## config.mk

```make
export PLATFORM = asap7
export DESIGN_NAME = ccff_loader
export DESIGN_NICKNAME = d
export VERILOG_FILES = /design/src/rtl/ccff_pkg.sv /design/src/rtl/ccff_phase_gen.sv /design/src/rtl/ccff_loader.sv
export SDC_FILE = /design/constraint.sdc
export NUM_CORES = 1
export LEC_CHECK = 0
export ABC_AREA = 1
export CAP_MARGIN = 20
export CORE_MARGIN = 2.5
export CORE_UTILIZATION = 50
export CORNER = TC
export CTS_CLUSTER_DIAMETER = 15
export DETAILED_ROUTE_END_ITERATION = 8
export DONT_BUFFER_PORTS = 1
export GPL_TIMING_DRIVEN = 0
export PLACE_DENSITY = 0.68
export SLEW_MARGIN = 20
export SYNTH_ARGS = -nofsm -noshare
export SYNTH_HDL_FRONTEND = slang
export SYNTH_SLANG_ARGS = --single-unit
```

## constraint.sdc

```tcl
# times in ps, capacitances in fF
create_clock -name clk -period 650 [get_ports clk]
set_input_delay 130 -clock clk [delete_from_list [all_inputs] [get_ports clk]]
set_output_delay 130 -clock clk [all_outputs]
set_load 2 [all_outputs]
```

## src/rtl/ccff_pkg.sv

```systemverilog
// Shared types and fabric constants for the configuration-chain loader.
package ccff_pkg;

  typedef enum logic [2:0] {
    IDLE,
    CLEAR,
    FETCH,
    LOW,
    HIGH,
    DONE
  } state_t;

  localparam int unsigned FABRIC_CHAIN_LEN = 1024;

endpackage

```

## src/rtl/ccff_phase_gen.sv

```systemverilog
// Counts CLK_DIV cycles per prog_clk phase and strobes the last cycle of each phase.
module ccff_phase_gen #(
  parameter int unsigned CLK_DIV = 1
) (
  input  logic clk,
  input  logic reset,
  input  logic run,
  output logic phase_end_c
);

  localparam int unsigned CW = (CLK_DIV > 1) ? $clog2(CLK_DIV) : 1;

  logic [CW-1:0] cnt;
  logic          last;

  assign last        = (cnt == CW'(CLK_DIV - 1));
  assign phase_end_c = run && last;

  // Counter restarts whenever the shifter is not in a clock phase.
  always_ff @(posedge clk) begin
    if (reset || !run || last) begin
      cnt <= '0;
    end else begin
      cnt <= cnt + CW'(1);
    end
  end

endmodule

```

## src/rtl/ccff_loader.sv

```systemverilog
// Streams a byte-wide bitstream into the OpenFPGA configuration chain,
// generating prog_clk, set and the fabric user reset.
module ccff_loader
  import ccff_pkg::*;
#(
  parameter int unsigned CHAIN_LEN  = FABRIC_CHAIN_LEN,
  parameter int unsigned SET_CYCLES = 4,
  parameter int unsigned CLK_DIV    = 1
) (
  input  logic                           clk,
  input  logic                           reset,
  input  logic                           start,
  input  logic [7:0]                     cfg_data,
  input  logic                           cfg_valid,
  output logic                           cfg_ready,
  output logic                           prog_clk,
  output logic                           set,
  output logic                           ccff_head,
  input  logic                           ccff_tail,
  output logic                           fabric_reset,
  output logic                           busy,
  output logic                           done,
  output logic [$clog2(CHAIN_LEN+1)-1:0] bit_count,
  output logic [$clog2(CHAIN_LEN+1)-1:0] tail_ones
);

  localparam int unsigned CNT_W = $clog2(CHAIN_LEN + 1);
  localparam int unsigned SET_W = (SET_CYCLES > 1) ? $clog2(SET_CYCLES) : 1;

  state_t           state;
  state_t           state_next;
  logic [SET_W-1:0] set_cnt;
  logic [7:0]       shreg;
  logic [3:0]       bits_left;
  logic             phase_end_c;
  logic             take_byte_c;
  logic             rise_c;

  ccff_phase_gen #(
    .CLK_DIV(CLK_DIV)
  ) u_phase_gen (
    .clk        (clk),
    .reset      (reset),
    .run        ((state == LOW) || (state == HIGH)),
    .phase_end_c(phase_end_c)
  );

  assign take_byte_c = (state == FETCH) && cfg_valid;
  assign rise_c      = (state == LOW) && phase_end_c;

  // Next-state logic.
  always_comb begin
    state_next = state;
    case (state)
      IDLE:  if (start) state_next = CLEAR;
      CLEAR: if (set_cnt == SET_W'(SET_CYCLES - 1)) state_next = FETCH;
      FETCH: if (cfg_valid) state_next = LOW;
      LOW:   if (phase_end_c) state_next = HIGH;
      HIGH: begin
        if (phase_end_c) begin
          if (bit_count == CNT_W'(CHAIN_LEN)) begin
            state_next = DONE;
          end else if (bits_left == 4'd0) begin
            state_next = FETCH;
          end else begin
            state_next = LOW;
          end
        end
      end
      DONE:    if (start) state_next = CLEAR;
      default: state_next = IDLE;
    endcase
  end

  // State, datapath and registered outputs; outputs decode the next state.
  always_ff @(posedge clk) begin
    if (reset) begin
      state        <= IDLE;
      set_cnt      <= '0;
      shreg        <= '0;
      bits_left    <= '0;
      bit_count    <= '0;
      tail_ones    <= '0;
      prog_clk     <= 1'b0;
      set          <= 1'b0;
      ccff_head    <= 1'b0;
      cfg_ready    <= 1'b0;
      busy         <= 1'b0;
      done         <= 1'b0;
      fabric_reset <= 1'b1;
    end else begin
      state        <= state_next;
      prog_clk     <= (state_next == HIGH);
      set          <= (state_next == CLEAR);
      cfg_ready    <= (state_next == FETCH);
      busy         <= (state_next != IDLE) && (state_next != DONE);
      done         <= (state_next == DONE);
      fabric_reset <= (state_next != DONE);
      set_cnt      <= (state == CLEAR) ? set_cnt + SET_W'(1) : '0;

      if ((state_next == CLEAR) && (state != CLEAR)) begin
        bit_count <= '0;
        tail_ones <= '0;
      end

      if (take_byte_c) begin
        shreg     <= cfg_data;
        bits_left <= 4'd8;
        ccff_head <= cfg_data[7];
      end

      // Bit is committed on the prog_clk rise; the tail is sampled there too.
      if (rise_c) begin
        shreg     <= {shreg[6:0], 1'b0};
        bits_left <= bits_left - 4'd1;
        bit_count <= bit_count + CNT_W'(1);
        tail_ones <= tail_ones + CNT_W'(ccff_tail);
      end

      if ((state == HIGH) && (state_next == LOW)) begin
        ccff_head <= shreg[7];
      end
    end
  end

endmodule

```

# Yosys cells after proc, flatten, opt, wreduce, memory -nomap -nowiden
# Cells that the tools add are included.
[totals] output_inout_bits=29 input_bits=13 reg_bits=47 word_cells=72
[op_classes] bitwise_logic=2 n_addsub=5 muxes=17 n_eq_ne=14 reduce_logical=19
[op_table] cell="$mux 11" count=3
[op_table] cell="$mux 3" count=6
[op_table] cell="$mux 8" count=2
[op_table] cell="$pmux 3 s5" count=1
[op_table] cell="$eq 3x2->1 const B" count=4
[op_table] cell="$eq 3x3->1 const B" count=4
[op_table] cell="$add 11x1->11" count=1
[op_table] cell="$add 11x1->11 const B" count=1
[op_table] cell="$eq 11x11->1 const B" count=1
[op_table] cell="$mux 4" count=2
[op_table] cell="$eq 3x1->1 const B" count=2
[op_table] cell="$logic_and 1x1->1" count=6
[op_table] cell="$reduce_bool 2->1" count=3
[op_table] cell="$reduce_or 2->1" count=3
[op_table] cell="$logic_not 4->1" count=1
[op_table] cell="$sub 4x1->4 const B" count=1
[op_table] cell="$logic_not 3->1" count=1
[op_table] cell="$logic_or 1x1->1" count=3
[op_table] cell="$mux 1" count=3
[op_table] cell="$ne 3x1->1 const B" count=1
[op_table] cell="$ne 3x3->1 const B" count=1
[op_table] cell="$reduce_bool 3->1" count=1
[op_table] cell="$add 2x1->2 const B" count=1
[op_table] cell="$eq 2x2->1 const B" count=1
[op_table] cell="other kinds (3)" count=4

# Longest topological paths before layout
# Gate-level depths: netlist of run 1.
[depth] depth_word=9 ltp_mapped=11 ltp_nobuf=10

# Modules after synthesis
# Synthesis of run 1 repeated with hierarchy kept, for this count alone.
[hier_totals] hier_cells=319 area_unflattened_um2=38.724
[modules_own_cells] module="ccff_loader" area_each_um2=38.243 n_inst=1 cells_per_inst=316 seq_area_each_um2=13.414
[modules_own_cells] module="ccff_phase_gen" area_each_um2=0.481 n_inst=1 cells_per_inst=3 seq_area_each_um2=0.292

# Least setup slack after synthesis of run 1
# Ideal clock, no wire load.
[synth_path] kind="input to register" startpoint="input cfg_valid" endpoint="register busy" arrival_ps=266.9 path_stages=7 t_required_ps=629.2 setup_time_ps=20.8 setup_slack_ps=362.3 path_buffers=0 path_cell_list="AND4x2 > NOR2x2 > NAND2x2 > NOR2x2 > INVx4 > OAI21x1 > NAND2x2"
[synth_between] elab_chain_cells=4 word_cells_on_any_way=5 classes_between="1 x eq/ne; 2 x mux; 2 x reduce/logical"
[synth_rtl] item="from (decl)" line="ccff_loader.sv:14" text="input logic cfg_valid,"
[synth_rtl] item="$mux 3 *" line="ccff_loader.sv:57" text="FETCH: if (cfg_valid) state_next = LOW;"
[synth_rtl] item="$pmux 3 s5 *" line="ccff_loader.sv:54" text="case (state)"
[synth_rtl] item="$ne 3x3->1 / $reduce_bool 3->1 (equally long branches)" line="ccff_loader.sv:96" text="busy <= (state_next != IDLE) && (state_next != DONE);"
[synth_rtl] item="$logic_and 1x1->1 *" line="ccff_loader.sv:96"
[synth_rtl] item="to (signal assigned)" line="ccff_loader.sv:96"
[synth_rtl] item="to (decl)" line="ccff_loader.sv:21" text="output logic busy,"
# Every way passes the cells marked *; elsewhere a longest branch is shown, timed or not.
# A chain may end at the register's enable or synchronous reset.

# Final worst setup path of run 1
[layout_path] startpoint="register bit_count[4]" endpoint="output bit_count[4]"
[layout_lines] item="from (decl)" line="ccff_loader.sv:23" text="output logic [$clog2(CHAIN_LEN+1)-1:0] bit_count,"
[layout_lines] item="from (signal assigned)" line="ccff_loader.sv:116" text="bit_count <= bit_count + CNT_W'(1);"
# No word-level cell between the ends.

==> impl_metrics.yaml, run 1 <==
route:
  wl_m3_um: 301
  drc: 0
  viasPerCell: 6.31
  wirelength_um: 706
  route.top_layer_used: "M5"
  first_pass_iters: 3
  vias: 2415
  drtIter0Drc: 34
  detail_route.wl_per_cell_um: 1.84
  wl_m2_um: 280
  antenna_left: 0
  m4_length_um: 83
final_layout:
  diodes: 0
  drive_gt1_share_pct: 26.5
  fillers: 395
  design_area_um2: 41.4
  final_core_util_pct: 56.5
  syn2layout_area_growth_pct: 6.41
  fin_cells: 383
  nNetsFinal: 334
timing:
  tightest_slew_ps: 65.0
  rsz0062_at_grt: "no"
  fin_skew_ps: 6.44
  fin_crit_ps: 298
  finalSetupViolations: 0
  period_share_pct: 45.8
  hold_viol: 0
  max_freq_mhz: 3360
  maxSlewHeadroom_pct: 79.7
  slew_viol_final: 0
  fin_setup_tns_ps: 0
critical_path:
  path_cells: "INVx1"
  cp-endpoint: "bit_count[4]"
  end_kind: "output pin"
  cp.depth: 1
  critical_path_class: "reg -> out"
  critPathTopFamily: "flip-flops"
  worst_path_max_delay_cell: "DFFHQNx1"
  r2r_cells: 7
  required_ps: 520
  reg2reg_slack_ps: 366
  r2r_start: "state[0]"
  startpoint: "bit_count[4]"
  slowest_delay_ps: 75
  cp_max_fo: 5
  worst_ep_arrival_time_ps: 168
  reg2reg_to: "tail_ones[1]"
  critPathLaunchType: "flip-flop"
  cp_num_buf_inv: 1
yosys:
  synth.most_common_cell: "INVx1"
  synth_area_um2: 38.9
  ys.flop_type: "DFFHQNx1"
  yosys.area.top_type: "DFFHQNx1"
  synth_nets: 327
  ys_top_cells_by_count: "INVx1 (48), DFFHQNx1 (47), NAND2x1 (35), NOR2x1 (26), OA21x2 (17)"
  synth_seq_area_share_pct: 35.2
  ys_seq_elements: 47
  yosysTopAreaCellShare_pct: 35.2
  synth_cell_types: 36
  yosysWarningCount: 1
  syn_inst: 314
  avgSynthCellArea_um2: 0.124
  async_flop_share_pct: 0
  synth_area_leaders: "DFFHQNx1 (35%), NAND2x1 (7.9%), NOR2x1 (5.8%)"
cts:
  clock_path_buffers: 2
  clk_pin_slew_ps: 42
  cts_hold_buf: 0
  clk_latency_ps: 56
  cts_tree: "done"
  h-tree-depth: 2
  cts-root-buf: "BUFx2"
  cts_resized: 0
  numCtsBuffers: 5
  cts_setup_buffers: 0
  cts_sinks: 47
floorplanning:
  rows: 31
  dieArea_um2: 191
  die_w_um: 13.8
  core_area_um2: 73.2
  dieHeight_um: 13.8
  start_util_pct: 53.1
  pin_count: 42
pwr:
  p_per_area_nw_per_um2: 3380
  ir_drop_mv: 0.909
  leakagePower_nw: 38.8
  power_w: 0.000140
min_path:
  hold_class: "reg -> reg"
placed_design:
  dp_cells: 376
  port_buffers: 0
  dpl_cell_area_um2: 40.7
  hpwl_um: 566
  globalplace.congestion: 0.521
run_status:
  status: "finished clean"
global_route:
  grt_pass1_wl_um: 1130
  track_usage_pct: 4.55
  grt_max_degree: 14
  grt_pass1_vias: 2302
  grt-ovfl-total: 0
run:
  cap_violations: 0
flip-flops by register name, indices dropped and copies added (netlist names):
register	cells
bit_count	11
bits_left	4
busy	1
ccff_head	1
cfg_ready	1
done	1
fabric_reset	1
prog_clk	1
set	1
set_cnt	2
shreg	8
state	3
tail_ones	11
u_phase_gen.cnt	1
per-layer routing:
metal  GRT usage (%)  up-vias
M1                 -     1009
M2              9.44     1276
M3              8.26      103
M4              2.82       27
M5              1.83        0
M6                 0        0
M7                 0        -
report_power, final:
part	internal, W	switching [W]
Sequential	0.0000855	0.000000629
Combinational	0.00000280	0.00000713
Clock	0.0000171	0.0000268
through the flow:
stage	setup slack, ps	hold WS (ps)
floorplan	362	56.4
global placement	351	58.0
detailed placement	352	60.0
CTS	349	59.6
global route	343	62.8
finish	352	58.9
placed cells by master (no fill, tap or decap), drive strengths merged, types with 5 or more instances in the layout:
cell type / synthesis / final
INV: 62 / 62
NAND3: 8 / 8
AO21: 16 / 16
AND2: 15 / 15
OAI21: 10 / 10
NAND2: 39 / 39
DFFHQN: 47 / 47
AND3: 16 / 16
NOR2: 32 / 32
OA21: 17 / 17
AOI21: 12 / 12
AO32: 6 / 6
BUF: 11 / 18
NOR3: 5 / 5
final cells by class:
cell class / instances / area, um^2 / share of cell area (%)
Clock buffer: 7 / 0.685 / 1.66
Tie cell: 1 / 0.0437 / 0.106
Multi-Input combinational cell: 193 / 20.7 / 50.1
Buffer: 11 / 1.27 / 3.07
Tap cell: 62 / 1.81 / 4.37
Sequential cell: 47 / 13.7 / 33.1
Inverter: 62 / 3.13 / 7.58
worst min path at each step:
| stage | start | to | slack [ps] | depth (start not counted) |
|---|---|---|---|---|
| after floorplan | tail_ones[8] | tail_ones[8] | 56 | 1 |
| after global placement | tail_ones[8] | tail_ones[8] | 58 | 1 |
| after detailed placement | tail_ones[8] | tail_ones[8] | 60 | 1 |
| after CTS | tail_ones[8] | tail_ones[8] | 60 | 1 |
| after global routing | tail_ones[8] | tail_ones[8] | 63 | 1 |
| final | tail_ones[8] | tail_ones[8] | 59 | 1 |
cells by family after synthesis:
family	share of synthesized area, %
compound gates	20.1
other cells	0.112
simple gates	33.2
flops	35.2
buf+inv	11.3
Power figures use the tool's default switching activity.
==> run 2: changes to the inputs <==
--- a/config.mk
+++ b/config.mk
@@ -14,7 +14,7 @@
 export DETAILED_ROUTE_END_ITERATION = 8
 export DONT_BUFFER_PORTS = 1
 export GPL_TIMING_DRIVEN = 0
-export PLACE_DENSITY = 0.68
+export PLACE_DENSITY = 0.7
 export SLEW_MARGIN = 20
 export SYNTH_ARGS = -nofsm -noshare
 export SYNTH_HDL_FRONTEND = slang
==> constraint.sdc (replaced) <==
# times in ps, capacitances in fF
create_clock -name clk -period 250 [get_ports clk]
set_input_delay 50 -clock clk [delete_from_list [all_inputs] [get_ports clk]]
set_output_delay 50 -clock clk [all_outputs]
set_load 2 [all_outputs]
==> run 2 against run 1 <==
Against the previous run: the run now ends with negative setup slack unresolved; first-iteration DRC count rose by 79%; largest cell class unchanged; via count rose by 5.8%; largest power group unchanged; sequential share of layout area fell by 3.3 points; register-to-register slack got worse by 380 ps; sequential power rose to 2.6 times the previous value; critical path depth rose by 9; power rose to 2.6 times the previous value; setup slack got worse by 370 ps; global-route usage rose by 0.17 points.
==> impl_metrics.yaml, run 2 (same netlist as run 1, synthesis figures left out) <==
run_status:
  status: "complete, but fails checks"
  violations: "negative setup slack"
floorplanning:
  dieHeight_um: 13.8
  core_area_um2: 73.2
  die_w_um: 13.8
  start_util_pct: 53.1
  pin_count: 42
  rows: 31
  dieArea_um2: 191
critical_path:
  r2r_cells: 10
  end_kind: "flip-flop"
  reg2reg_to: "tail_ones[5]"
  reg2reg_slack_ps: -15
  worst_ep_arrival_time_ps: 307
  slowest_delay_ps: 60
  startpoint: "state[1]"
  r2r_start: "state[1]"
  path_cells: "BUFx6f, BUFx3, NAND3x2, AOI21x1, BUFx6f, NOR2x2, BUFx6f, AO21x1, NAND2x1, AOI21x1"
  critPathLaunchType: "flip-flop"
  critical_path_class: "reg -> reg"
  worst_path_max_delay_cell: "DFFHQNx1"
  required_ps: 292
  cp_max_fo: 4
  cpMostUsedCell: "BUFx6f"
placed_design:
  globalplace.congestion: 0.534
  pre_cts_slack_ps: -30.3
  port_buffers: 0
  dp_cells: 376
  hpwl_um: 562
cts:
  cts_tree: "done"
  clk_latency_ps: 58
  clk_pin_slew_ps: 44
  cts_sinks: 47
  clock_path_buffers: 2
  numCtsBuffers: 5
  cts-root-buf: "BUFx2"
  h-tree-depth: 2
final_layout:
  fin_cells: 419
  multi_input_area_um2: 21.4
  drive_gt1_share_pct: 37.3
  diodes: 0
  final_cell_mix: "INVx1 (46), DFFHQNx1 (46), NAND2x1 (31)"
  top_regs: "bit_count (11), tail_ones (11), shreg (8)"
  area.sequential_um2: 13.7
  syn2layout_area_growth_pct: 18.3
  nNetsFinal: 369
  fillers: 374
route:
  wirelength_um: 740
  antenna_left: 0
  drc: 0
  first_pass_iters: 4
  viasPerCell: 6.10
  vias: 2555
  drtIter0Drc: 61
  detail_route.wl_per_cell_um: 1.77
global_route:
  grt_pass1_wl_um: 1170
  grt_max_degree: 15
  track_usage_pct: 4.72
  grt-ovfl-total: 0
  grt_pass1_vias: 2420
min_path:
  min-delay-start: "cfg_data[3]"
  whs_path_depth: 2
  hold_class: "in -> reg"
  whs_endpoint: "shreg[3]"
pwr:
  leakagePower_nw: 48.5
  ir_drop_mv: 2.46
  p_per_area_nw_per_um2: 7800
  power_w: 0.000359
timing:
  period_share_pct: 106
  slew_viol_final: 0
  finalSetupViolations: 26
  whs_ps: 8.57
  final.setup.worst_slack_ps: -14.7
  max_freq_mhz: 3780
  fin_crit_ps: 265
  tightest_slew_ps: 63.4
  maxSlewHeadroom_pct: 80.2
  fin_skew_ps: 6.64
  hold_viol: 0
  rsz0062_at_grt: "yes"
run:
  cap_violations: 0
## run 2: timing repair
| item | in CTS | in global routing |
|---|---|---|
| hold buffers | 2 | 1 |
| hold endpoints to repair | 2 | 2 |
| pin swaps | 19 | 24 |
| gates cloned | 1 | 1 |
| setup buffers | 17 | 13 |
| gates resized for setup | 21 | 9 |
| setup endpoints to repair | 40 | 39 |
## run 2: worst max-delay path: cells and delay by family, from the launching register on
family                 cells  cell delay, ps
DFF                        1              60
and+or+nand+nor            3              43
buffers and inverters      4              92
AOI/OAI and AO/OA          3              53
## run 2: through the flow
| step | TNS [ps] | util, % | instance area (um^2) |
|---|---|---|---|
| 6_report | -207 | 62.8 | 46.0 |
| 2_1_floorplan | -64.7 | - | 38.9 |
| 5_1_grt | -463 | 62.8 | 46.0 |
| 4_1_cts | -135 | 60.3 | 44.1 |
| 3_3_place_gp | -584 | 55.7 | 40.8 |
| 3_5_place_dp | -606 | 55.7 | 40.8 |
## run 2: how the worst max path moves through the flow
| stage | to |
|---|---|
| floorplan | tail_ones[1] |
| global placement | tail_ones[1] |
| detailed placement | tail_ones[1] |
| CTS | done |
| global route | tail_ones[10] |
| finish | tail_ones[5] |
## run 2: area by class of cell
class	instances	share of cell area [%]
tap	62	3.93
multi-input combinational	193	46.5
sequential	47	29.8
clock buffer	6	0.951
buffer	11	3.17
timing repair buffer	35	8.21
tie	1	0.0951
clock inverter	2	0.317
inverter	62	6.97
## run 2: report_power, final
part | internal [W] | leakage [nW] | total, W | switching [W]
clock | 0.0000277 | 0.563 | 0.0000995 | 0.0000718
sequential | 0.000222 | 10.4 | 0.000224 | 0.00000133
combinational | 0.0000142 | 37.6 | 0.0000356 | 0.0000214
total | 0.000264 | 48.5 | 0.000359 | 0.0000945
## run 2: layer usage
| layer | wire (um) | track usage (%) | vias up |
|---|---|---|---|
| M7 | 0 | 0 | - |
| M6 | 0 | 0 | 0 |
| M5 | 47 | 2.48 | 0 |
| M4 | 87 | 2.49 | 32 |
| M3 | 325 | 8.49 | 107 |
| M2 | 279 | 9.77 | 1339 |
| M1 | - | - | 1077 |
==> run 3: changes to the inputs <==
==> constraint.sdc (replaced) <==
# times in ps, capacitances in fF
create_clock -name clk -period 250 [get_ports clk]
set_input_delay 25 -clock clk [delete_from_list [all_inputs] [get_ports clk]]
set_output_delay 25 -clock clk [all_outputs]
set_load 2 [all_outputs]
==> run 3 against run 2 <==
Against the previous run: the flow still finishes with violations (negative setup slack); clock power is essentially flat; global-route usage about the same; core utilization is 2.2 points higher; power up 1.9%; first-iteration DRC count down 13%; setup slack better by 4.5 ps; largest cell class unchanged; highest routed layer unchanged.
==> impl_metrics.yaml, run 3 (same netlist as run 1, synthesis figures left out) <==
pwr:
  leakagePower_nw: 50.1
  p_per_area_nw_per_um2: 7680
  power_w: 0.000365
  ir_drop_mv: 2.42
global_route:
  grt_max_degree: 15
  track_usage_pct: 4.75
  grt-ovfl-total: 0
  grt_pass1_wl_um: 1190
  grt_pass1_vias: 2470
critical_path:
  r2r_cells: 10
  critical_path_class: "reg -> reg"
  reg2reg_to: "tail_ones[5]"
  cp_max_fo: 4
  critPathLaunchType: "flip-flop"
  end_kind: "flip-flop"
  required_ps: 293
  reg2reg_slack_ps: -10
  r2r_start: "state[1]"
  worst_ep_arrival_time_ps: 304
route:
  wirelength_um: 756
  first_pass_iters: 2
  vias: 2648
  drc: 0
  viasPerCell: 6.09
  detail_route.wl_per_cell_um: 1.74
  wl_m2_um: 295
  antenna_left: 0
  m4_length_um: 79
  drtIter0Drc: 53
  wl_m3_um: 344
timing:
  finalSetupViolations: 29
  rsz0062_at_grt: "yes"
  slew_viol_final: 0
  fin_skew_ps: 7.16
  period_share_pct: 104
  final.setup.worst_slack_ps: -10.2
  fin_setup_tns_ps: -180
  hold_viol: 0
  maxSlewHeadroom_pct: 78.0
  fin_crit_ps: 260
  max_freq_mhz: 3840
  tightest_slew_ps: 70.5
floorplanning:
  dieArea_um2: 191
  die_w_um: 13.8
  core_area_um2: 73.2
  dieHeight_um: 13.8
  pin_count: 42
  start_util_pct: 53.1
  rows: 31
final_layout:
  fin_cells: 435
  final_cell_mix: "INVx1 (46), DFFHQNx1 (46), NAND2x1 (32)"
  top_regs: "bit_count (11), tail_ones (11), shreg (8)"
  nNetsFinal: 385
  drive_gt1_share_pct: 40.8
  diodes: 0
  fillers: 373
  syn2layout_area_growth_pct: 22.4
  area.sequential_um2: 13.7
  final_core_util_pct: 65.0
  multi_input_area_um2: 21.8
cts:
  cts-root-buf: "BUFx2"
  clk_pin_slew_ps: 44
  h-tree-depth: 2
  numCtsBuffers: 5
  cts_tree: "done"
  clock_path_buffers: 2
  cts_sinks: 47
  clk_latency_ps: 59
placed_design:
  port_buffers: 0
  globalplace.congestion: 0.534
  hpwl_um: 562
  dp_cells: 376
  pre_cts_slack_ps: -30.3
min_path:
  whs_endpoint: "shreg[7]"
  whs_path_depth: 4
  hold_class: "in -> reg"
  min-delay-start: "cfg_data[7]"
run_status:
  status: "complete, but fails checks"
  violations: "negative setup slack"
run:
  cap_violations: 0
run 3: critical path: stages (launching register included):
cell      delay [ps]
DFFHQNx1          60
BUFx6f            25
BUFx6f            19
NAND3x2           13
AOI21x1           21
BUFx6f            25
NOR2x2            15
BUFx6f            21
AO21x1            20
NAND2x1           13
AOI21x1           12
run 3: routing by layer:
layer	vias to the layer above	global-route usage [%]	part of all wire (%)
M1	1108	-	-
M7	-	0	0
M4	30	2.37	10
M6	0	0	0
M3	118	8.97	46
M5	0	1.98	4.9
M2	1392	9.89	39
run 3: worst max-delay path by stage:
stage	startpoint	end	slack, ps	depth (start not counted)
after floorplan	state[0]	tail_ones[1]	-10	7
after global placement	state[0]	tail_ones[1]	-30	7
after detailed placement	state[0]	tail_ones[1]	-30	7
after CTS	state[0]	done	-11	10
after global routing	state[2]	tail_ones[10]	-21	9
final	state[1]	tail_ones[5]	-10	10
run 3: power breakdown:
group | leakage, nW | total, W | switching, W | internal [W]
sequential | 10.4 | 0.000224 | 0.00000133 | 0.000222
clock | 0.563 | 0.0000994 | 0.0000717 | 0.0000277
combinational | 39.2 | 0.0000424 | 0.0000239 | 0.0000185
total | 50.1 | 0.000365 | 0.0000970 | 0.000268
run 3: through the flow:
step                      cell area, um^2  hold slack [ps]
after detailed placement             40.8             39.7
after CTS                            45.4             1.49
after floorplan                      38.9             36.4
after global routing                 47.6           0.0976
after global placement               40.8             39.1
final                                47.6             3.97
run 3: repair_timing:
item / in CTS / in global routing
pin swaps: 19 / 23
gates cloned: 1 / 1
hold buffers: 19 / 1
hold endpoints to repair: 21 / 2
resized for setup: 21 / 20
setup endpoints to repair: 40 / 39
setup buffers: 17 / 12
run 3: cell type report:
type	instances	share of cell area, %
tie cells	1	0.0919
multi-input cells	193	45.7
clock buffers	6	0.919
inverters	62	6.83
clock inverters	2	0.306
well taps	62	3.80
plain buffers	11	3.06
flip-flops and latches	47	28.8
repair buffers	51	10.5
